$ cat config.mk
export PLATFORM = asap7
export DESIGN_NAME = pic_cmd_ctrl_flat
export DESIGN_NICKNAME = d
export VERILOG_FILES = /design/src/rtl/pic_pkg.sv /design/src/rtl/pic_cmd_ctrl_if.sv /design/src/rtl/pic_strobe_edge.sv /design/src/rtl/pic_cmd_ctrl.sv /design/src/flat_wrapper.sv
export SDC_FILE = /design/constraint.sdc
export NUM_CORES = 1
export LEC_CHECK = 0
export BUFFER_PORTS_ARGS = -buffer_cell BUFx4_ASAP7_75t_R
export CAP_MARGIN = 15
export CORE_MARGIN = 2.5
export CORE_UTILIZATION = 50
export CORNER = TC
export DETAILED_ROUTE_END_ITERATION = 8
export PLACE_DENSITY = 0.86
export SLEW_MARGIN = 30
export SYNTH_ARGS = -nofsm -noshare
export SYNTH_HDL_FRONTEND = slang
export SYNTH_SLANG_ARGS = --single-unit
$ cat constraint.sdc
# times in ps, capacitances in fF
create_clock -name clk -period 420 [get_ports clk]
set_clock_uncertainty 20 [all_clocks]
set_input_delay 84 -clock clk [delete_from_list [all_inputs] [get_ports clk]]
set_output_delay 84 -clock clk [all_outputs]
set_load 1 [all_outputs]
$ cat src/rtl/pic_pkg.sv
//------------------------------------------------------------------------------
// Module : pic_pkg
// Brief  : Shared FSM states, command field positions and read-select codes.
// Rev    : 1.0
//------------------------------------------------------------------------------
`default_nettype none

package pic_pkg;

    typedef enum logic [2:0] {
        S_ICW1  = 3'd0,
        S_ICW2  = 3'd1,
        S_ICW3  = 3'd2,
        S_ICW4  = 3'd3,
        S_READY = 3'd4
    } pic_state_t;

    // Bit positions within the low command byte
    localparam int BIT_IC4       = 0;
    localparam int BIT_SNGL      = 1;
    localparam int BIT_RIS       = 0;
    localparam int BIT_RR        = 1;
    localparam int BIT_POLL      = 2;
    localparam int BIT_ICW1_SEL  = 4;
    localparam int BIT_SMM       = 5;
    localparam int BIT_ESMM      = 6;
    localparam int BIT_OCW3_RSVD = 7;

    localparam logic [1:0] OCW_SEL_OCW2 = 2'b00;
    localparam logic [1:0] OCW_SEL_OCW3 = 2'b01;

    localparam logic RR_IRR = 1'b0;
    localparam logic RR_ISR = 1'b1;

    function automatic pic_state_t after_icw2(input logic [7:0] icw1_word);
        if (!icw1_word[BIT_SNGL])
            return S_ICW3;
        else if (icw1_word[BIT_IC4])
            return S_ICW4;
        else
            return S_READY;
    endfunction

endpackage

`default_nettype wire

$ cat src/rtl/pic_cmd_ctrl_if.sv
//------------------------------------------------------------------------------
// Module : pic_cmd_if
// Brief  : CPU-side command/status bus of the PIC (strobes, address, data).
// Rev    : 1.0
//------------------------------------------------------------------------------
`default_nettype none

interface pic_cmd_if #(
    parameter int DATA_W = 8
);
    logic              cs_n;
    logic              rd_n;
    logic              wr_n;
    logic              a0;
    logic [DATA_W-1:0] din;
    logic [DATA_W-1:0] dout;
    logic              dout_oe;

    modport master (
        output cs_n, rd_n, wr_n, a0, din,
        input  dout, dout_oe
    );

    modport slave (
        input  cs_n, rd_n, wr_n, a0, din,
        output dout, dout_oe
    );
endinterface

`default_nettype wire

$ cat src/rtl/pic_strobe_edge.sv
//------------------------------------------------------------------------------
// Module : pic_strobe_edge
// Brief  : Registers a strobe and flags its rising and falling edges.
// Rev    : 1.0
//------------------------------------------------------------------------------
`default_nettype none

module pic_strobe_edge (
    input  logic clk,
    input  logic rst,
    input  logic act,
    output logic act_q,
    output logic rise,
    output logic fall
);
    logic r_act;
    logic r_act_d;

    always_ff @(posedge clk) begin
        if (rst) begin
            r_act   <= 1'b0;
            r_act_d <= 1'b0;
        end else begin
            r_act   <= act;
            r_act_d <= r_act;
        end
    end

    assign act_q = r_act;
    assign rise  = r_act & ~r_act_d;
    assign fall  = ~r_act & r_act_d;
endmodule

`default_nettype wire

$ cat src/rtl/pic_cmd_ctrl.sv
//------------------------------------------------------------------------------
// Module : pic_cmd_ctrl
// Brief  : PIC command/status front end: ICW init FSM, OCW decode, IMR, read mux.
// Rev    : 1.0
//------------------------------------------------------------------------------
`default_nettype none

module pic_cmd_ctrl
    import pic_pkg::*;
#(
    parameter int                DATA_W  = 8,
    parameter logic [DATA_W-1:0] IMR_RST = '0
) (
    input  logic              clk,
    input  logic              rst,
    pic_cmd_if.slave          bus,
    input  logic [DATA_W-1:0] irr,
    input  logic [DATA_W-1:0] isr,
    input  logic [7:0]        poll_word,
    output logic              init_done,
    output logic [7:0]        icw1,
    output logic [7:0]        icw3,
    output logic [7:0]        icw4,
    output logic [4:0]        vec_base,
    output logic [DATA_W-1:0] imr,
    output logic              smm,
    output logic              ocw2_vld,
    output logic [7:0]        ocw2_data,
    output logic              poll_req
);
    logic              w_wr_act, w_rd_act;
    logic              w_wr_q, w_wr_rise, w_wr_fall;
    logic              w_rd_q, w_rd_rise, w_rd_fall;
    logic              w_unused;

    logic [DATA_W-1:0] r_wd;
    logic              r_wa0;
    logic              r_ra0;
    logic [7:0]        w_cmd;
    logic              w_commit, w_icw1_hit;

    pic_state_t        r_state, w_state_nxt;
    logic              w_init_done, w_ld_vec, w_ld_icw3, w_ld_icw4, w_ld_imr;
    logic              w_ocw2, w_ocw3;

    logic [7:0]        r_icw1, r_icw3, r_icw4, r_ocw2_data;
    logic [4:0]        r_vec_base;
    logic [DATA_W-1:0] r_imr;
    logic              r_smm, r_rr_sel, r_poll_pend, r_ocw2_vld, r_poll_req;
    logic [DATA_W-1:0] r_dout, w_rd_mux;
    logic              r_dout_oe;

    // A write strobe masks any coincident read so the read never drives the bus
    assign w_wr_act = ~bus.cs_n & ~bus.wr_n;
    assign w_rd_act = ~bus.cs_n & ~bus.rd_n & ~w_wr_act;

    pic_strobe_edge u_wr_edge (
        .clk   (clk),
        .rst   (rst),
        .act   (w_wr_act),
        .act_q (w_wr_q),
        .rise  (w_wr_rise),
        .fall  (w_wr_fall)
    );

    pic_strobe_edge u_rd_edge (
        .clk   (clk),
        .rst   (rst),
        .act   (w_rd_act),
        .act_q (w_rd_q),
        .rise  (w_rd_rise),
        .fall  (w_rd_fall)
    );

    assign w_unused = ^{w_wr_q, w_wr_rise, w_rd_fall};

    always_ff @(posedge clk) begin
        if (rst) begin
            r_wd  <= '0;
            r_wa0 <= 1'b0;
            r_ra0 <= 1'b0;
        end else begin
            if (w_wr_act) begin
                r_wd  <= bus.din;
                r_wa0 <= bus.a0;
            end
            if (w_rd_act)
                r_ra0 <= bus.a0;
        end
    end

    assign w_cmd      = r_wd[7:0];
    assign w_commit   = w_wr_fall;
    assign w_icw1_hit = w_commit & ~r_wa0 & w_cmd[BIT_ICW1_SEL];

    always_ff @(posedge clk) begin
        if (rst)
            r_state <= S_ICW1;
        else
            r_state <= w_state_nxt;
    end

    always_comb begin
        w_state_nxt = r_state;
        if (w_icw1_hit) begin
            w_state_nxt = S_ICW2;
        end else if (w_commit && r_wa0) begin
            case (r_state)
                S_ICW2:  w_state_nxt = after_icw2(r_icw1);
                S_ICW3:  w_state_nxt = r_icw1[BIT_IC4] ? S_ICW4 : S_READY;
                S_ICW4:  w_state_nxt = S_READY;
                default: w_state_nxt = r_state;
            endcase
        end
    end

    always_comb begin
        w_init_done = (r_state == S_READY);
        w_ld_vec    = w_commit & r_wa0 & (r_state == S_ICW2);
        w_ld_icw3   = w_commit & r_wa0 & (r_state == S_ICW3);
        w_ld_icw4   = w_commit & r_wa0 & (r_state == S_ICW4);
        w_ld_imr    = w_commit & r_wa0 & w_init_done;
        w_ocw2      = w_commit & ~r_wa0 & w_init_done & (w_cmd[4:3] == OCW_SEL_OCW2);
        w_ocw3      = w_commit & ~r_wa0 & w_init_done & (w_cmd[4:3] == OCW_SEL_OCW3)
                      & ~w_cmd[BIT_OCW3_RSVD];
    end

    always_ff @(posedge clk) begin
        if (rst) begin
            r_icw1      <= '0;
            r_icw3      <= '0;
            r_icw4      <= '0;
            r_vec_base  <= '0;
            r_imr       <= IMR_RST;
            r_smm       <= 1'b0;
            r_rr_sel    <= RR_IRR;
            r_poll_pend <= 1'b0;
            r_ocw2_vld  <= 1'b0;
            r_ocw2_data <= '0;
            r_poll_req  <= 1'b0;
        end else begin
            r_ocw2_vld <= w_ocw2;
            r_poll_req <= w_ocw3 & w_cmd[BIT_POLL];
            if (w_rd_rise)
                r_poll_pend <= 1'b0;
            if (w_icw1_hit) begin
                r_icw1      <= w_cmd;
                r_imr       <= IMR_RST;
                r_rr_sel    <= RR_IRR;
                r_smm       <= 1'b0;
                r_poll_pend <= 1'b0;
            end
            if (w_ld_vec)
                r_vec_base <= w_cmd[7:3];
            if (w_ld_icw3)
                r_icw3 <= w_cmd;
            if (w_ld_icw4)
                r_icw4 <= w_cmd;
            if (w_ld_imr)
                r_imr <= r_wd;
            if (w_ocw2)
                r_ocw2_data <= w_cmd;
            if (w_ocw3) begin
                if (w_cmd[BIT_RR])
                    r_rr_sel <= w_cmd[BIT_RIS];
                if (w_cmd[BIT_ESMM])
                    r_smm <= w_cmd[BIT_SMM];
                if (w_cmd[BIT_POLL])
                    r_poll_pend <= 1'b1;
            end
        end
    end

    always_comb begin
        if (r_poll_pend)
            w_rd_mux = DATA_W'(poll_word);
        else if (r_ra0)
            w_rd_mux = r_imr;
        else if (r_rr_sel == RR_ISR)
            w_rd_mux = isr;
        else
            w_rd_mux = irr;
    end

    always_ff @(posedge clk) begin
        if (rst) begin
            r_dout    <= '0;
            r_dout_oe <= 1'b0;
        end else if (w_rd_rise) begin
            r_dout    <= w_rd_mux;
            r_dout_oe <= 1'b1;
        end else begin
            r_dout_oe <= r_dout_oe & w_rd_q;
        end
    end

    assign bus.dout    = r_dout;
    assign bus.dout_oe = r_dout_oe;
    assign init_done   = w_init_done;
    assign icw1        = r_icw1;
    assign icw3        = r_icw3;
    assign icw4        = r_icw4;
    assign vec_base    = r_vec_base;
    assign imr         = r_imr;
    assign smm         = r_smm;
    assign ocw2_vld    = r_ocw2_vld;
    assign ocw2_data   = r_ocw2_data;
    assign poll_req    = r_poll_req;
endmodule

`default_nettype wire

$ cat src/flat_wrapper.sv
// flat-port wrapper written by rule: the top's interface ports become plain ports
module pic_cmd_ctrl_flat import pic_pkg::*;
#(
    parameter int                DATA_W  = 8,
    parameter logic [DATA_W-1:0] IMR_RST = '0
)
  (clk, rst, irr, isr, poll_word, init_done, icw1, icw3, icw4, vec_base, imr, smm, ocw2_vld, ocw2_data, poll_req, bus_cs_n, bus_rd_n, bus_wr_n, bus_a0, bus_din, bus_dout, bus_dout_oe);
  pic_cmd_if #(.DATA_W(DATA_W)) bus_i ();
  input  logic clk;
  input  logic rst;
  input  logic [DATA_W-1:0] irr;
  input  logic [DATA_W-1:0] isr;
  input  logic [7:0] poll_word;
  output logic init_done;
  output logic [7:0] icw1;
  output logic [7:0] icw3;
  output logic [7:0] icw4;
  output logic [4:0] vec_base;
  output logic [DATA_W-1:0] imr;
  output logic smm;
  output logic ocw2_vld;
  output logic [7:0] ocw2_data;
  output logic poll_req;
  input wire logic [$bits(bus_i.cs_n)-1:0] bus_cs_n;
  input wire logic [$bits(bus_i.rd_n)-1:0] bus_rd_n;
  input wire logic [$bits(bus_i.wr_n)-1:0] bus_wr_n;
  input wire logic [$bits(bus_i.a0)-1:0] bus_a0;
  input wire logic [$bits(bus_i.din)-1:0] bus_din;
  output wire logic [$bits(bus_i.dout)-1:0] bus_dout;
  output wire logic [$bits(bus_i.dout_oe)-1:0] bus_dout_oe;
  assign bus_i.cs_n = bus_cs_n;
  assign bus_i.rd_n = bus_rd_n;
  assign bus_i.wr_n = bus_wr_n;
  assign bus_i.a0 = bus_a0;
  assign bus_i.din = bus_din;
  assign bus_dout = bus_i.dout;
  assign bus_dout_oe = bus_i.dout_oe;
  pic_cmd_ctrl #(.DATA_W(DATA_W), .IMR_RST(IMR_RST)) u_core (.clk(clk), .rst(rst), .bus(bus_i), .irr(irr), .isr(isr), .poll_word(poll_word), .init_done(init_done), .icw1(icw1), .icw3(icw3), .icw4(icw4), .vec_base(vec_base), .imr(imr), .smm(smm), .ocw2_vld(ocw2_vld), .ocw2_data(ocw2_data), .poll_req(poll_req));
endmodule
$ cat asap7_excerpts/config.mk
# Excerpt of asap7/config.mk
# A value set with ?= is a default, which the design's own settings replace.
export DONT_USE_CELLS          = *x1p*_ASAP7* *xp*_ASAP7*
export DONT_USE_CELLS          += SDF* ICG*
export IO_PLACER_H             ?= M4
export IO_PLACER_V             ?= M5
export MIN_ROUTING_LAYER       ?= M2
export MIN_CLK_ROUTING_LAYER   ?= M4
export MAX_ROUTING_LAYER       ?= M7
$ cat asap7_excerpts/tech.lef
# Excerpt of asap7/lef/asap7_tech_1x_201209.lef
LAYER M2
  TYPE ROUTING ;
  DIRECTION HORIZONTAL ;
  WIDTH 0.018 ;
  PITCH 0.045 0.036 ;
END M2
LAYER M3
  TYPE ROUTING ;
  DIRECTION VERTICAL ;
  PITCH 0.036 ;
  WIDTH 0.018 ;
END M3
LAYER M4
  TYPE ROUTING ;
  DIRECTION HORIZONTAL ;
  PITCH 0.048 ;
  WIDTH 0.024 ;
END M4
LAYER M5
  TYPE ROUTING ;
  DIRECTION VERTICAL ;
  PITCH 0.048 ;
  WIDTH 0.024 ;
END M5
LAYER M6
  TYPE ROUTING ;
  DIRECTION HORIZONTAL ;
  PITCH 0.064 ;
  WIDTH 0.032 ;
END M6
LAYER M7
  TYPE ROUTING ;
  DIRECTION VERTICAL ;
  PITCH 0.064 ;
  WIDTH 0.032 ;
  TYPE ROUTING ;
  DIRECTION VERTICAL ;
END M7
# Excerpt of asap7/lef/asap7sc7p5t_28_R_1x_220121a.lef
SITE asap7sc7p5t
  CLASS CORE ;
  SIZE 0.054 BY 0.270 ;
END asap7sc7p5t
$ cat asap7_excerpts/setRC.tcl
# Excerpt of asap7/setRC.tcl
# Resistance in kohm and capacitance in fF, per um of wire. Final timing uses extracted values instead.
set_layer_rc -layer M2 -resistance 4.62311E-02 -capacitance 1.84542E-01
set_layer_rc -layer M3 -resistance 3.63251E-02 -capacitance 1.53955E-01
set_layer_rc -layer M4 -resistance 2.03083E-02 -capacitance 1.89434E-01
set_layer_rc -layer M5 -resistance 1.93005E-02 -capacitance 1.71593E-01
set_layer_rc -layer M6 -resistance 1.18619E-02 -capacitance 1.76146E-01
set_layer_rc -layer M7 -resistance 1.25311E-02 -capacitance 1.47030E-01
set_wire_rc -signal -resistance 3.23151E-02 -capacitance 1.73323E-01
set_wire_rc -clock -resistance 5.13971E-02 -capacitance 1.44549E-01
$ cat asap7_excerpts/cells.lib
/* Parts of the Liberty data used for synthesis and timing (excerpt, values as in the source).
   Cells: for some kinds of gate, the type with the most instances after synthesis of run 1. Some
   cells of the worst setup path after synthesis of run 1 are included. Delay tables are given for
   some arcs of that path. Units and nominal conditions, the same in each file, are given once.
   Other cells, attributes and tables are omitted. */
/* asap7/lib/NLDM/asap7sc7p5t_INVBUF_RVT_TT_nldm_220122.lib.gz */
library (asap7sc7p5t_INVBUF_RVT_TT_nldm_211120) {
  delay_model : table_lookup;
  capacitive_load_unit (1,ff);
  leakage_power_unit : "1pW";
  time_unit : "1ps";
  voltage_unit : "1V";
  nom_temperature : 25;
  nom_voltage : 0.7;
  operating_conditions (PVT_0P7V_25C) {
    process : 1;
    temperature : 25;
    voltage : 0.7;
  }
  cell (INVx1_ASAP7_75t_R) {
    area : 0.04374;
    leakage_power () {
      value : 51.1588;
    }
    pin (Y) {
      direction : output;
      function : "!A";
    }
    pin (A) {
      direction : input;
      capacitance : 0.619928;
      rise_capacitance : 0.619928;
      fall_capacitance : 0.619647;
    }
  }
}
/* asap7/lib/NLDM/asap7sc7p5t_OA_RVT_TT_nldm_211120.lib.gz */
library (asap7sc7p5t_OA_RVT_TT_nldm_211120) {
  lu_table_template (delay_template_7x7_x1) {
    variable_1 : input_net_transition;
    variable_2 : total_output_net_capacitance;
  }
  cell (OA211x2_ASAP7_75t_R) {
    area : 0.11664;
    leakage_power () {
      value : 158.446;
    }
    pin (Y) {
      direction : output;
      function : "(A1 * B * C) + (A2 * B * C)";
    }
    pin (A1) {
      direction : input;
      capacitance : 0.488092;
      rise_capacitance : 0.483123;
      fall_capacitance : 0.488092;
    }
    pin (A2) {
      direction : input;
      capacitance : 0.516908;
      rise_capacitance : 0.516651;
      fall_capacitance : 0.516908;
    }
    pin (B) {
      direction : input;
      capacitance : 0.393812;
      rise_capacitance : 0.393812;
      fall_capacitance : 0.387549;
    }
    pin (C) {
      direction : input;
      capacitance : 0.404454;
      rise_capacitance : 0.404454;
      fall_capacitance : 0.395856;
    }
  }
  cell (OA21x2_ASAP7_75t_R) {
    area : 0.10206;
    pin (Y) {
      direction : output;
      function : "(A1 * B) + (A2 * B)";
      timing () {
        related_pin : "A1";
        timing_sense : positive_unate;
        timing_type : combinational;
        cell_rise (delay_template_7x7_x1) {
          index_1 ("5, 10, 20, 40, 80, 160, 320");
          index_2 ("1.44, 2.88, 5.76, 11.52, 23.04, 46.08, 92.16");
          values ( \
            "21.0349, 24.7127, 31.0961, 42.888, 65.8592, 111.526, 202.702", \
            "22.5516, 26.2269, 32.6024, 44.4034, 67.3865, 113.053, 204.213", \
            "25.8528, 29.4723, 35.859, 47.6353, 70.6087, 116.278, 207.46", \
            "31.4207, 35.1185, 41.488, 53.3278, 76.3307, 122.024, 213.208", \
            "39.0918, 42.889, 49.3248, 61.2205, 84.3366, 130.022, 221.215", \
            "49.5126, 53.5061, 60.0619, 71.9549, 95.0135, 140.977, 232.102", \
            "62.9081, 67.4055, 74.4146, 86.3333, 109.276, 155.125, 246.276" \
          );
        }
      }
    }
    pin (A1) {
      direction : input;
      capacitance : 0.554684;
      rise_capacitance : 0.547145;
      fall_capacitance : 0.554684;
    }
    pin (A2) {
      direction : input;
      capacitance : 0.584891;
      rise_capacitance : 0.583924;
      fall_capacitance : 0.584891;
    }
    pin (B) {
      direction : input;
      capacitance : 0.572654;
      rise_capacitance : 0.572654;
      fall_capacitance : 0.565111;
    }
  }
}
/* asap7/lib/NLDM/asap7sc7p5t_SEQ_RVT_TT_nldm_220123.lib */
library (asap7sc7p5t_SEQ_RVT_TT_nldm_220123) {
  cell (DFFHQNx1_ASAP7_75t_R) {
    area : 0.2916;
    leakage_power () {
      value : 229.737;
    }
    pin (QN) {
      direction : output;
      function : "IQN";
    }
    pin (CLK) {
      direction : input;
      capacitance : 0.474736;
      rise_capacitance : 0.474467;
      fall_capacitance : 0.474736;
    }
    pin (D) {
      direction : input;
      capacitance : 0.558822;
      rise_capacitance : 0.558822;
      fall_capacitance : 0.555706;
    }
    ff (IQN,IQNN) {
      clocked_on : "CLK";
      next_state : "!D";
    }
  }
}
/* asap7/lib/NLDM/asap7sc7p5t_SIMPLE_RVT_TT_nldm_211120.lib.gz */
library (asap7sc7p5t_SIMPLE_RVT_TT_nldm_211120) {
  lu_table_template (delay_template_7x7_x1) {
    variable_1 : input_net_transition;
    variable_2 : total_output_net_capacitance;
  }
  cell (AND4x1_ASAP7_75t_R) {
    area : 0.10206;
    pin (Y) {
      direction : output;
      function : "(A * B * C * D)";
      timing () {
        related_pin : "A";
        timing_sense : positive_unate;
        timing_type : combinational;
        cell_rise (delay_template_7x7_x1) {
          index_1 ("5, 10, 20, 40, 80, 160, 320");
          index_2 ("0.72, 1.44, 2.88, 5.76, 11.52, 23.04, 46.08");
          values ( \
            "26.4162, 30.5538, 37.5555, 49.8117, 72.9478, 118.481, 209.32", \
            "27.5484, 31.7214, 38.6715, 50.9295, 74.0567, 119.622, 210.427", \
            "30.1695, 34.3027, 41.2806, 53.5437, 76.6847, 122.23, 213.064", \
            "35.3455, 39.5415, 46.5247, 58.8428, 82.0134, 127.564, 218.403", \
            "42.5399, 46.7576, 53.8977, 66.5194, 89.9489, 135.52, 226.378", \
            "53.2209, 57.5079, 64.6794, 77.1649, 100.572, 146.763, 237.737", \
            "67.9885, 72.8673, 80.2046, 92.7084, 116.077, 162.231, 253.796" \
          );
        }
      }
    }
    pin (A) {
      direction : input;
      capacitance : 0.59462;
      rise_capacitance : 0.593463;
      fall_capacitance : 0.59462;
    }
    pin (B) {
      direction : input;
      capacitance : 0.552521;
      rise_capacitance : 0.552521;
      fall_capacitance : 0.541169;
    }
    pin (C) {
      direction : input;
      capacitance : 0.549304;
      rise_capacitance : 0.549304;
      fall_capacitance : 0.53609;
    }
    pin (D) {
      direction : input;
      capacitance : 0.567779;
      rise_capacitance : 0.567779;
      fall_capacitance : 0.554802;
    }
  }
  cell (NAND2x1_ASAP7_75t_R) {
    area : 0.08748;
    leakage_power () {
      value : 91.2355;
    }
    pin (Y) {
      direction : output;
      function : "(!A) + (!B)";
    }
    pin (A) {
      direction : input;
      capacitance : 0.990183;
      rise_capacitance : 0.990183;
      fall_capacitance : 0.953971;
    }
    pin (B) {
      direction : input;
      capacitance : 0.990331;
      rise_capacitance : 0.988843;
      fall_capacitance : 0.990331;
    }
  }
}
# --- After elaboration in Yosys (flattened, before gate mapping) ---
# Cells that the tools add are included.
word_totals:
  out_inout_bits: 58
  wordCells: 83
  regBits: 76
classes:
  reduce_logical: 9
  n_mux: 21
  eq_ne: 5
  bitwise: 26
ops:
  columns: ["op", "count"]
  rows:
  - ["8-bit 2-to-1 mux", 5]
  - ["1-bit bitwise AND", 18]
  - ["1-bit 2-to-1 mux", 13]
  - ["3-bit case mux with 3 select lines", 1]
  - ["1-bit inverter", 8]
  - ["3-bit by 2-bit equality test with 1-bit output, second input constant", 2]
  - ["3-bit 2-to-1 mux", 2]
  - ["2-bit AND reduction", 2]
  - ["2-bit nonzero test", 2]
  - ["4-bit nonzero test", 1]
  - ["3-bit by 1-bit equality test with 1-bit output, second input constant", 1]
  - ["3-bit equality test, second input constant", 1]
  - ["3-bit nonzero test", 1]
  - ["2-bit by 1-bit equality test with 1-bit output, second input constant", 1]
  - ["2-bit zero test", 1]
  - ["2-bit OR reduction", 1]
  - ["1-bit logical AND", 1]

# --- Longest topological paths before layout ---
# Gate-level depths: netlist of run 1.
depth:
  word_depth: 7
  ltp_mapped: 6
  ltp_nobuf: 5

# --- Modules after synthesis ---
# A second synthesis of run 1 with hierarchy kept.
hier_totals:
  hier_cells: 416
  area_unflattened_um2: 51.249
by_module_without_submodules:
  columns: ["module", "instances", "cells_each", "area_each_um2"]
  rows:
  - ["pic_cmd_ctrl", 1, 400, 49.003]
  - ["pic_strobe_edge", 2, 8, 1.123]

# --- Least setup slack after synthesis of run 1 ---
# No wires, ideal clock.
synth_path:
  path_type: "register -> register"
  from: "register u_core.u_wr_edge.r_act_d"
  to: "register u_core.r_poll_pend"
  arrival_ps: 214.0
  setup_slack_ps: 168.0
  required_ps: 382.0
  stages_incl_launch_ff: 5
  cell_sequence: "DFFHQNx1 INVx1 AND4x1 AND5x1 OA21x2"
synth_via:
  elab_chain_len: 6
  elab_cells_between_ends: 9
  classes_between: "mux (3); bitwise (6)"
synth_lines:
  columns: ["item", "line_no", "source"]
  rows:
  - ["start, declared", "pic_strobe_edge.sv:17", "logic r_act_d;"]
  - ["start signal, assigned", "pic_strobe_edge.sv:25", "r_act_d <= r_act;"]
  - ["1-bit bitwise AND *", "pic_strobe_edge.sv:31", "assign fall = ~r_act & r_act_d;"]
  - ["1-bit bitwise AND *", "pic_cmd_ctrl.sv:94, pic_cmd_ctrl.sv:124", null]
  - ["1-bit bitwise AND, on equally long branches", "pic_cmd_ctrl.sv:94, pic_cmd_ctrl.sv:124", null]
  - ["1-bit 2-to-1 mux / 1-bit bitwise AND (equally long branches)", "pic_cmd_ctrl.sv:146, pic_cmd_ctrl.sv:124", null]
  - ["1-bit 2-to-1 mux / 1-bit bitwise AND (equally long branches)", "pic_cmd_ctrl.sv:168, pic_cmd_ctrl.sv:125", null]
  - ["1-bit 2-to-1 mux *", "pic_cmd_ctrl.sv:163", "if (w_ocw3) begin"]
  - ["end signal, assigned", "pic_cmd_ctrl.sv:145", "r_poll_pend <= 1'b0;"]
  - ["end signal, assigned", "pic_cmd_ctrl.sv:151", "r_poll_pend <= 1'b0;"]
  - ["end signal, assigned", "pic_cmd_ctrl.sv:169", "r_poll_pend <= 1'b1;"]
  - ["end, declared", "pic_cmd_ctrl.sv:49", "logic r_smm, r_rr_sel, r_poll_pend, r_ocw2_vld, r_poll_req;"]
# Every way passes the cells marked *; elsewhere a longest branch is shown, timed or not.
# A chain may end at the register's enable or synchronous reset.

# --- Worst setup path after layout of run 1 ---
layout_path:
  from: "register u_core.r_state[2]"
  to: "output port init_done"
layout_via:
  elab_chain_len: 1
layout_lines:
  columns: ["item", "line_no", "source"]
  rows:
  - ["start, declared", "pic_cmd_ctrl.sv:42", "pic_state_t r_state, w_state_nxt;"]
  - ["start signal, assigned", "pic_cmd_ctrl.sv:100", "r_state <= w_state_nxt;"]
  - ["3-bit equality test", "pic_cmd_ctrl.sv:118", "w_init_done = (r_state == S_READY);"]
  - ["end, declared", "flat_wrapper.sv:14", "output logic init_done;"]
# Every way passes these cells.

# --- Use of the excerpt's cells after synthesis of run 1 ---
synth_cells_by_type:
  columns: ["lib_cell", "count", "area_um2"]
  rows:
  - ["INVx1", 80, 3.499]
  - ["DFFHQNx1", 76, 22.162]
  - ["OA211x2", 54, 6.299]
  - ["NAND2x1", 43, 3.762]
  - ["OA21x2", 12, 1.225]
  - ["AND4x1", 9, 0.919]
  - ["other types (22)", 127, 13.122]
  - ["total", 401, 50.986]

# --- Worst setup path after synthesis of run 1, arc by arc ---
# No wires, ideal clock.
synth_launch:
  path_type: "register -> register"
  launch_clk_at_ps: 0.0
synth_path_arcs:
  columns: ["lib_cell", "pins", "edge_in_out", "input_slew_ps", "output_load_fF", "cell_delay_ps"]
  rows:
  - ["DFFHQNx1", "CLK to QN", "rise to fall", 0.0, 3.35, 59.2]
  - ["INVx1", "A to Y", "fall to rise", 37.9, 3.29, 29.2]
  - ["AND4x1", "A to Y", "rise to rise", 36.6, 4.92, 54.3]
  - ["AND5x1", "E to Y", "rise to rise", 50.5, 1.07, 47.7]
  - ["OA21x2", "A1 to Y", "rise to rise", 20.0, 0.56, 23.6]
synth_capture:
  arrival_ps: 214.0
  required_ps: 382.0
  setup_slack_ps: 168.0

==> run summary, run 1 <==
status = completed
GRT overflow = 0
Max IR drop VDD = 2.74 mV
Clock Path Buffers = 2
hold wc startpoint = bus_rd_n
RD Place Congestion = 0.544
crit path time final = 362 ps
Post-synth ARST share = 0
detailed-route wire length per cell = 2.12 µm
Hold Buf Count CTS = 0
port bufs = 95
vias in the first global route = 3569
Post-DP HPWL = 913 µm
reg2reg setup slack = 120 ps
Slew @ Worst Pin = 160 ps
# diodes = 0
gr usage total = 0.0624
CORE AREA = 97.6 µm²
DRT Pass-1 Iters = 4
total routed wirelength = 1190 µm
Setup crit start = u_core.r_state[2]
ys flop type = DFFHQNx1
syn avg cell area = 0.127 µm²
vias = 3834
Hold Path Class = in -> reg
Min-Delay Path Depth = 3
global-route wire length before repair = 1820 µm
clock share of power = 0.350
TritonCTS Sinks = 76
Internal Power = 292 µW
Synth Net Count = 439
Max-slew headroom = 0.499
die area = 228 µm²
layout net count = 523
post-CTS sizing = 0
number of remaining DRC errors = 0
P_leak = 0.0649 µW
RR Endpoint = u_core.icw1[0]
Die H = 15.1 µm
post-route clock period utilization = 0.862
Final Util = 0.642
FF-to-FF Start = u_core.u_wr_edge.act_q
Mapped Area = 51.0 µm²
CTS tree = built
WS Path Type = reg -> out
Root Driver = BUFx2
crit-path cells = INVx4 > NAND2x1 > INVx2 > BUFx4
number of max-cap violations = 0
Detail Route Antenna Nets = 0
Comb pwr share = 0.083
Non-Filler Instances = 562
CP max-delay cell = DFFHQNx1
I/O pin cnt = 96
DR iter-0 viols = 109
CTS Buf Count = 9
crit start category = flop
P_sw = 97.9 µW
Setup-failing EPs final = 0
Gate Count Post-Synth = 401
RSZ-0062 raised after global routing = false
row cnt = 36
Seq cells post-synth = 76
fmax = 2760 MHz
ratio of cells with drive above 1 in the final layout = 0.412
sw frac = 0.251
Unique masters post-synth = 28
Flop pwr share = 0.567
Worst EP arrival = 258 ps
Crit Path Max Fanout = 10
initial cell density of the core = 0.522
Seq/Total Area, Yosys = 0.435
Worst EP required = 316 ps
Vias per Instance = 6.82
fin. max-slew vios = 0
Reg2Reg Depth = 4
Fin Setup TNS = 0 ps
Final Hold Vio Count = 0
buffers and inverters on the worst path = 3
Cells after DPL = 546
H-tree depth = 3
Area growth syn-to-layout = 22.9%
largest net degree at the start of global routing = 28
Clk Latency, worst-skew pair = 66 ps
CP peak stage delay = 91 ps
WHS Endpoint = u_core.u_rd_edge.act_q
Worst Setup End Kind = output port
setup bufs post-CTS = 0
Worst-path clk slew = 40 ps
Die Wd = 15.1 µm
Pwr Density = 6220 nW/µm²
Worst path top cell family by delay = flip-flops
Synth Warn # = 1
==> final cells by class <==
cell class              instances  area [µm²]
fillers                       475        35.0
multi-input cells             216        23.0
flip-flops and latches         76        22.2
repair buffers                 98        9.96
inverters                      84        3.76
well taps                      72        2.10
clock buffers                  12        1.33
clock inverters                 4       0.335
==> logic make-up after synthesis <==
kind of cell | count (synthesis) | synth area share
compound gates | 104 | 0.246
buf+inv | 109 | 0.114
flops | 76 | 0.435
simple gates | 112 | 0.205
==> Yosys cell counts (2+ instances only) <==
master | instances | area (µm²)
INVx1 | 80 | 3.50
DFFHQNx1 | 76 | 22.2
OA211x2 | 54 | 6.30
NAND2x1 | 43 | 3.76
BUFx2 | 17 | 1.24
AOI211x1 | 15 | 2.62
OR3x1 | 14 | 1.22
AND2x2 | 12 | 1.05
AND3x1 | 12 | 1.05
OA21x2 | 12 | 1.22
OAI21x1 | 11 | 1.28
AO21x1 | 10 | 0.875
AND4x1 | 9 | 0.919
BUFx3 | 5 | 0.437
NOR2x1 | 5 | 0.437
AND5x1 | 4 | 0.467
OR5x1 | 4 | 0.467
INVx2 | 3 | 0.175
OR2x2 | 3 | 0.262
OR4x1 | 3 | 0.306
BUFx4f | 2 | 0.233
==> how the worst max path moves through the flow <==
| stage | endpoint | slack, ps | depth (start not counted) |
|---|---|---|---|
| after floorplan | u_core.r_poll_pend | 168 | 4 |
| after global placement | u_core.icw1[7] | 137 | 4 |
| after detailed placement | u_core.icw1[7] | 127 | 4 |
| after CTS | init_done | 58 | 4 |
| after global routing | init_done | 43 | 4 |
| final | init_done | 58 | 4 |
==> power groups by stage <==
| stage | clock network (µW) | logic (µW) | registers, µW |
|---|---|---|---|
| 6_report | 136 | 32.2 | 221 |
| 5_1_grt | 144 | 33.8 | 221 |
| 4_1_cts | 137 | 32.3 | 221 |
| 3_5_place_dp | 0 | 32.2 | 231 |
| 3_3_place_gp | 0 | 31.8 | 231 |
| 2_1_floorplan | 0 | 20.0 | 229 |
==> metal layers <==
metal  vias up  wire length [µm]  global-route usage
M4          70               135              0.0311
M3         244               554               0.119
M7           -                 0                   0
M2        1997               417               0.126
M6           0                 0                   0
M5           2                81              0.0306
M1        1521                 -                   -
==> flip-flops by register name, indices dropped and copies added, names as in the netlist, 3 cells and up <==
| register | count |
|---|---|
| u_core.icw4 | 8 |
| u_core.r_state | 3 |
| u_core.imr | 8 |
| u_core.vec_base | 5 |
| u_core.r_wd | 8 |
| u_core.bus.dout | 8 |
| u_core.icw3 | 8 |
| u_core.ocw2_data | 8 |
| u_core.icw1 | 8 |
==> cell usage in the layout (no fill, tap or decap) <==
| cell | count |
|---|---|
| OA211x2 | 54 |
| OR2x2 | 3 |
| AND2x2 | 12 |
| NAND2x1 | 43 |
| OA21x2 | 12 |
| NOR2x1 | 5 |
| AND5x1 | 4 |
| AND3x1 | 12 |
| OR5x1 | 4 |
| INVx2 | 3 |
| OAI21x1 | 11 |
| AOI211x1 | 15 |
| BUFx4f | 2 |
| OR4x2 | 1 |
| AO21x1 | 10 |
| AND5x2 | 1 |
| BUFx3 | 3 |
| INVx4 | 1 |
| AND4x1 | 9 |
| OR3x1 | 14 |
| INVx3 | 3 |
| DFFHQNx1 | 76 |
| AOI21x1 | 1 |
| INVx6 | 1 |
| AO32x1 | 1 |
| BUFx4 | 95 |
| OR4x1 | 3 |
| INVx1 | 80 |
| BUFx2 | 9 |
| AND4x2 | 1 |
| BUFx24 | 1 |
==> tightest hold or removal path, cell delays in order <==
cell,delay [ps]
BUFx4,19
OR3x1,20
NOR2x1,11
==> per-stage QoR <==
step / total power (µW) / worst slack (ps) / area (µm²) / hold slack, ps
after floorplan: 249 / 168 / 51.0 / 35.0
after global placement: 263 / 137 / 61.0 / 36.4
after detailed placement: 263 / 127 / 61.0 / 37.6
after CTS: 390 / 58.0 / 62.7 / 25.8
after global routing: 400 / 42.8 / 62.7 / 21.3
final: 390 / 58.0 / 62.7 / 27.9
(Power assumes the default switching activity.)
==> run 2, diff against run 1 <==
--- a/config.mk
+++ b/config.mk
@@ -10,6 +10,6 @@
 export CORE_MARGIN = 2.5
-export CORE_UTILIZATION = 50
+export CORE_UTILIZATION = 59
 export CORNER = TC
 export DETAILED_ROUTE_END_ITERATION = 8
-export PLACE_DENSITY = 0.86
+export PLACE_DENSITY = 0.95
 export SLEW_MARGIN = 30
--- a/constraint.sdc
+++ b/constraint.sdc
@@ -5,2 +5,2 @@
 set_output_delay 84 -clock clk [all_outputs]
-set_load 1 [all_outputs]
+set_load 2 [all_outputs]
==> run 2 against run 1 <==
  * Critical path depth stayed put
  * Final cell count is 1.2% lower
  * Via count is 0.78% higher
  * Largest power group unchanged
  * Maximum frequency is 0.60% lower
  * Critical path type unchanged
  * Die area is 10% lower
  * Global-route usage is 0.80 points higher
  * Count of clock-buffer cells in the layout is 4 higher
==> run summary, run 2 (same netlist as run 1, synthesis figures left out) <==
Fin Setup TNS = 0 ps (unchanged)
fillcell total = 398 (-16%)
Hold Path Class = in -> reg
Pwr Density = 6080 nW/µm² (-2.2%)
P_sw = 89.9 µW (-8.1%)
Cells after DPL = 539 (-1.3%)
largest net degree at the start of global routing = 53 (+89%)
Crit Path Max Fanout = 10 (unchanged)
Clk Latency, worst-skew pair = 65 ps (-2 ps)
CTS tree = built
CTS Buf Count = 9 (unchanged)
post-CTS sizing = 0 (unchanged)
CP max-delay cell = DFFHQNx1
RSZ-0062 raised after global routing = false
sw frac = 0.238 (-0.0135)
Hold Buf Count CTS = 0 (unchanged)
hold slack = 32.1 ps (+4.23 ps)
Worst EP required = 316 ps (about the same)
detailed-route wire length per cell = 2.15 µm (+1.8%)
vias in the first global route = 3657 (+2.5%)
row cnt = 33 (-8.3%)
number of remaining DRC errors = 0 (unchanged)
TritonCTS Sinks = 76 (unchanged)
DR WL M3 = 573 µm (+3.4%)
gr usage total = 0.0705 (+0.00803)
crit path time final = 364 ps (+2.17 ps)
fmax = 2750 MHz (-0.60%)
total routed wirelength = 1200 µm (+0.50%)
WS Path Type = reg -> out
M4 routed WL = 141 µm (+4.4%)
H-tree depth = 3 (unchanged)
setup bufs post-CTS = 0 (unchanged)
Vias per Instance = 6.96 (+2.1%)
DR iter-0 viols = 191 (+75%)
Die Wd = 14.3 µm (-5.3%)
Worst Setup End Kind = output port
multi-input gate area in the final layout = 23.0 µm² (unchanged)
Reg area = 22.2 µm² (unchanged)
global-route wire length before repair = 1880 µm (+3.2%)
Root Driver = BUFx2
Final Hold Vio Count = 0 (unchanged)
P_leak = 0.0645 µW (-0.70%)
fin. max-slew vios = 0 (unchanged)
Comb pwr share = 0.086 (+0.003)
Slew @ Worst Pin = 168 ps (+7.26 ps)
Max-slew headroom = 0.476 (-0.0227)
initial cell density of the core = 0.620 (+0.0975)
ratio of cells with drive above 1 in the final layout = 0.411 (-0.00120)
commonest non-fill, non-tap cell in the layout = BUFx4
Non-Filler Instances = 555 (-1.2%)
number of max-cap violations = 0 (unchanged)
vias = 3864 (+0.78%)
Worst EP arrival = 260 ps (+2 ps)
post-route clock period utilization = 0.867 (+0.00517)
Clock Path Buffers = 2 (unchanged)
Post-DP HPWL = 913 µm (about the same)
Flop pwr share = 0.585 (+0.018)
routed length on M2 = 407 µm (-2.4%)
Setup-failing EPs final = 0 (unchanged)
crit-path cells = AND2x2 > NAND2x1 > INVx2 > BUFx4
# diodes = 0 (unchanged)
port bufs = 95 (unchanged)
Max IR drop VDD = 1.78 mV (-35%)
Final Util = 0.756 (+0.114)
clock share of power = 0.329 (-0.021)
CORE AREA = 82.3 µm² (-16%)
Die H = 14.3 µm (-5.3%)
Area growth syn-to-layout = 22.0%
Internal Power = 288 µW (-1.2%)
Worst-path clk slew = 34 ps (-6 ps)
DRT Pass-1 Iters = 4 (unchanged)
I/O pin cnt = 96 (unchanged)
GRT overflow = 0 (unchanged)
layout net count = 522 (-0.19%)
crit start category = flop
Detail Route Antenna Nets = 0 (unchanged)
commonest non-fill, non-tap cells in the layout = 95 x BUFx4, 80 x INVx1, 76 x DFFHQNx1, 54 x OA211x2, 43 x NAND2x1
die area = 204 µm² (-10%)
status = completed
RD Place Congestion = 0.541 (-0.55%)
CP peak stage delay = 76 ps (-14 ps)
run 2: area by class of cell:
cell class              count  area share
clock buffers              16      0.0237
flip-flops and latches     76       0.356
repair buffers             97       0.159
well taps                  66      0.0309
inverters                  84      0.0605
multi-input cells         216       0.370
run 2: metal layers:
metal	track usage	vias to the layer above
M7	0	-
M3	0.138	283
M4	0.0347	69
M6	0	0
M5	0.0330	2
M2	0.139	1991
M1	-	1519
run 2: through the flow:
step / worst slack, ps / area, µm² / total power [µW]
final: 55.9 / 62.2 / 378
after global routing: 46.1 / 62.2 / 387
after CTS: 57.9 / 62.2 / 377
after detailed placement: 123 / 60.7 / 263
after global placement: 125 / 60.7 / 263
after floorplan: 168 / 51.0 / 250
run 2: power groups by stage:
stage,Combinational (µW),Sequential (µW),Clock (µW)
floorplan,20.4,229,0
global placement,31.8,231,0
detailed placement,32.4,231,0
CTS,32.5,221,124
global route,34.2,222,131
finish,32.5,221,124
run 2: worst max-delay path, delay by kind of cell (launching register included):
kind / cells / cell delay [ps]
buffers and inverters: 2 / 60
flip-flops: 1 / 76
AND/OR/NAND/NOR: 2 / 58
run 2: path summary, 6_finish.rpt:
path / from / end / slack, ps / cells after the start
max: u_core.r_state[1] / init_done / 56 / 4
min: bus_rd_n / u_core.u_rd_edge.act_q / 32 / 3
max reg2reg: u_core.u_wr_edge.act_q / u_core.icw1[0] / 117 / 4
min reg2reg: u_core.ocw2_data[1] / u_core.ocw2_data[1] / 38 / 1
==> run 3, diff against run 2 <==
==> constraint.sdc (replaced) <==
# times in ps, capacitances in fF
create_clock -name clk -period 420 [get_ports clk]
set_clock_uncertainty 20 [all_clocks]
set_input_delay 42 -clock clk [delete_from_list [all_inputs] [get_ports clk]]
set_output_delay 42 -clock clk [all_outputs]
set_load 2 [all_outputs]
==> run 3 against run 2 <==
  * Clock power about the same
  * Worst setup slack gained 41 ps
  * Maximum frequency is 13% higher
  * Power rose by 1.3%
  * Count of clock-buffer cells in the layout decreased by 3
  * Global-route usage hardly changed
  * Critical path type unchanged
  * Critical endpoint unchanged
  * Via count up 2.5%
  * Sequential cell count unchanged
  * Register-to-register slack better by 2 ps
==> run summary, run 3 (same netlist as run 1, synthesis figures left out) <==
Reg2Reg Depth = 4 (unchanged)
# diodes = 0 (unchanged)
Worst-path clk slew = 38 ps (+5 ps)
initial cell density of the core = 0.620 (unchanged)
GRT overflow = 0 (unchanged)
Reg area = 22.2 µm² (unchanged)
Slew @ Worst Pin = 165 ps (-2.89 ps)
commonest non-fill, non-tap cells in the layout = 95 x BUFx4, 80 x INVx1, 76 x DFFHQNx1, 54 x OA211x2, 43 x NAND2x1
Area growth syn-to-layout = 25.0%
RD Place Congestion = 0.553 (+2.2%)
status = completed
Post-DP HPWL = 902 µm (-1.1%)
fin. max-slew vios = 0 (unchanged)
H-tree depth = 3 (unchanged)
largest net degree at the start of global routing = 48 (-9.4%)
total routed wirelength = 1220 µm (+2.0%)
WHS Endpoint = u_core.r_wd[5]
Crit Path Max Fanout = 10 (unchanged)
Clock Path Buffers = 2 (unchanged)
layout net count = 543 (+4.0%)
Final Hold Vio Count = 0 (unchanged)
Vias per Instance = 6.89 (-1.1%)
RSZ-0062 raised after global routing = false
Detail Route Antenna Nets = 0 (unchanged)
commonest non-fill, non-tap cell in the layout = BUFx4
TritonCTS Sinks = 76 (unchanged)
DRT Pass-1 Iters = 4 (unchanged)
vias in the first global route = 3613 (-1.2%)
P_leak = 0.0661 µW (+2.5%)
Worst Setup End Kind = output port
fillcell total = 373 (-6.3%)
Pwr Density = 6020 nW/µm² (-1.1%)
fmax = 3090 MHz (+13%)
Worst EP required = 358 ps (+42 ps)
crit path time final = 324 ps (-40.6 ps)
Clk Latency, worst-skew pair = 65 ps (about the same)
number of remaining DRC errors = 0 (unchanged)
Worst EP arrival = 262 ps (about the same)
multi-input gate area in the final layout = 23.0 µm² (unchanged)
Fin Setup TNS = 0 ps (unchanged)
reg2reg setup slack = 119 ps (+2 ps)
finished layout cell area = 63.7 µm² (+2.5%)
number of max-cap violations = 0 (unchanged)
detailed-route wire length per cell = 2.12 µm (-1.5%)
Die Wd = 14.3 µm (unchanged)
FF-to-FF Start = u_core.u_wr_edge.act_q
Root Driver = BUFx2
ratio of cells with drive above 1 in the final layout = 0.434 (+0.0231)
RR Endpoint = u_core.icw1[1]
port bufs = 95 (unchanged)
post-route clock period utilization = 0.770 (-0.0966)
Max-slew headroom = 0.485 (+0.00904)
global-route wire length before repair = 1900 µm (+1.4%)
I/O pin cnt = 96 (unchanged)
Die H = 14.3 µm (unchanged)
DR iter-0 viols = 121 (-37%)
gr usage total = 0.0709 (+0.000392)
hold wc startpoint = bus_din[5]
Max IR drop VDD = 1.85 mV (+3.9%)
CORE AREA = 82.3 µm² (unchanged)
CTS tree = built
WS Path Type = reg -> out
row cnt = 33 (unchanged)
setup bufs post-CTS = 0 (unchanged)
Min-Delay Path Depth = 3 (unchanged)
Hold Path Class = in -> reg
post-CTS sizing = 0 (unchanged)
vias = 3960 (+2.5%)
CTS Buf Count = 9 (unchanged)
hold slack = 7.57 ps (-24.5 ps)
Setup-failing EPs final = 0 (unchanged)
crit start category = flop
die area = 204 µm² (unchanged)
Placed Area = 60.7 µm² (unchanged)
==> run 3: changes by cell type in the layout (fill, tap and decap cells not counted) <==
cell	change
BUFx2	+17
BUFx4f	+1
INVx3	+1
INVx5	+1
==> run 3: worst max-delay path, cell delays in order (launching register included) <==
cell	delay, ps
DFFHQNx1	90
INVx4	18
NAND2x1	27
INVx2	24
BUFx4	35
==> run 3: repair_timing <==
action / CTS / global route
hold buffers: 13 / 8
endpoints found under the setup margin: 0 / 0
hold endpoints to repair: 31 / 8
==> run 3: how the worst max path moves through the flow <==
stage / from / endpoint / slack, ps / cells past startpoint
3_5_place_dp: u_core.u_wr_edge.act_q / u_core.icw1[3] / 131 / 4
6_report: u_core.r_state[2] / init_done / 96 / 4
5_1_grt: u_core.r_state[2] / init_done / 88 / 4
2_1_floorplan: u_core.u_wr_edge.r_act_d / u_core.r_poll_pend / 168 / 4
3_3_place_gp: u_core.u_wr_edge.act_q / u_core.icw1[3] / 137 / 4
4_1_cts: u_core.r_state[2] / init_done / 101 / 4
==> run 3: where the power goes <==
part | switching (µW) | internal, µW
sequential | 4.99 | 216
clock | 73.8 | 52.4
combinational | 16.3 | 19.6
total | 95.1 | 288
==> run 3: per-layer routing <==
metal,vias to the layer above,wire [µm],global-route usage
M1,1560,-,-
M2,2061,410,0.144
M3,275,598,0.140
M4,64,150,0.0334
M5,0,60,0.0282
M6,0,0,0
M7,-,0,0
==> run 3: through the flow <==
step / cells / util / setup WS, ps / total power, µW
floorplan: 401 / - / 168 / 250
global placement: 539 / 0.738 / 137 / 263
detailed placement: 539 / 0.738 / 131 / 263
CTS: 567 / 0.768 / 101 / 381
global route: 575 / 0.775 / 88.3 / 392
finish: 575 / 0.775 / 96.4 / 383
==> run 3: final cells by class <==
type | count | share of cell area
clock inverters | 2 | 0.00275
repair buffers | 118 | 0.179
inverters | 84 | 0.0590
multi-input cells | 216 | 0.361
clock buffers | 13 | 0.0204
well taps | 66 | 0.0302
flip-flops and latches | 76 | 0.348
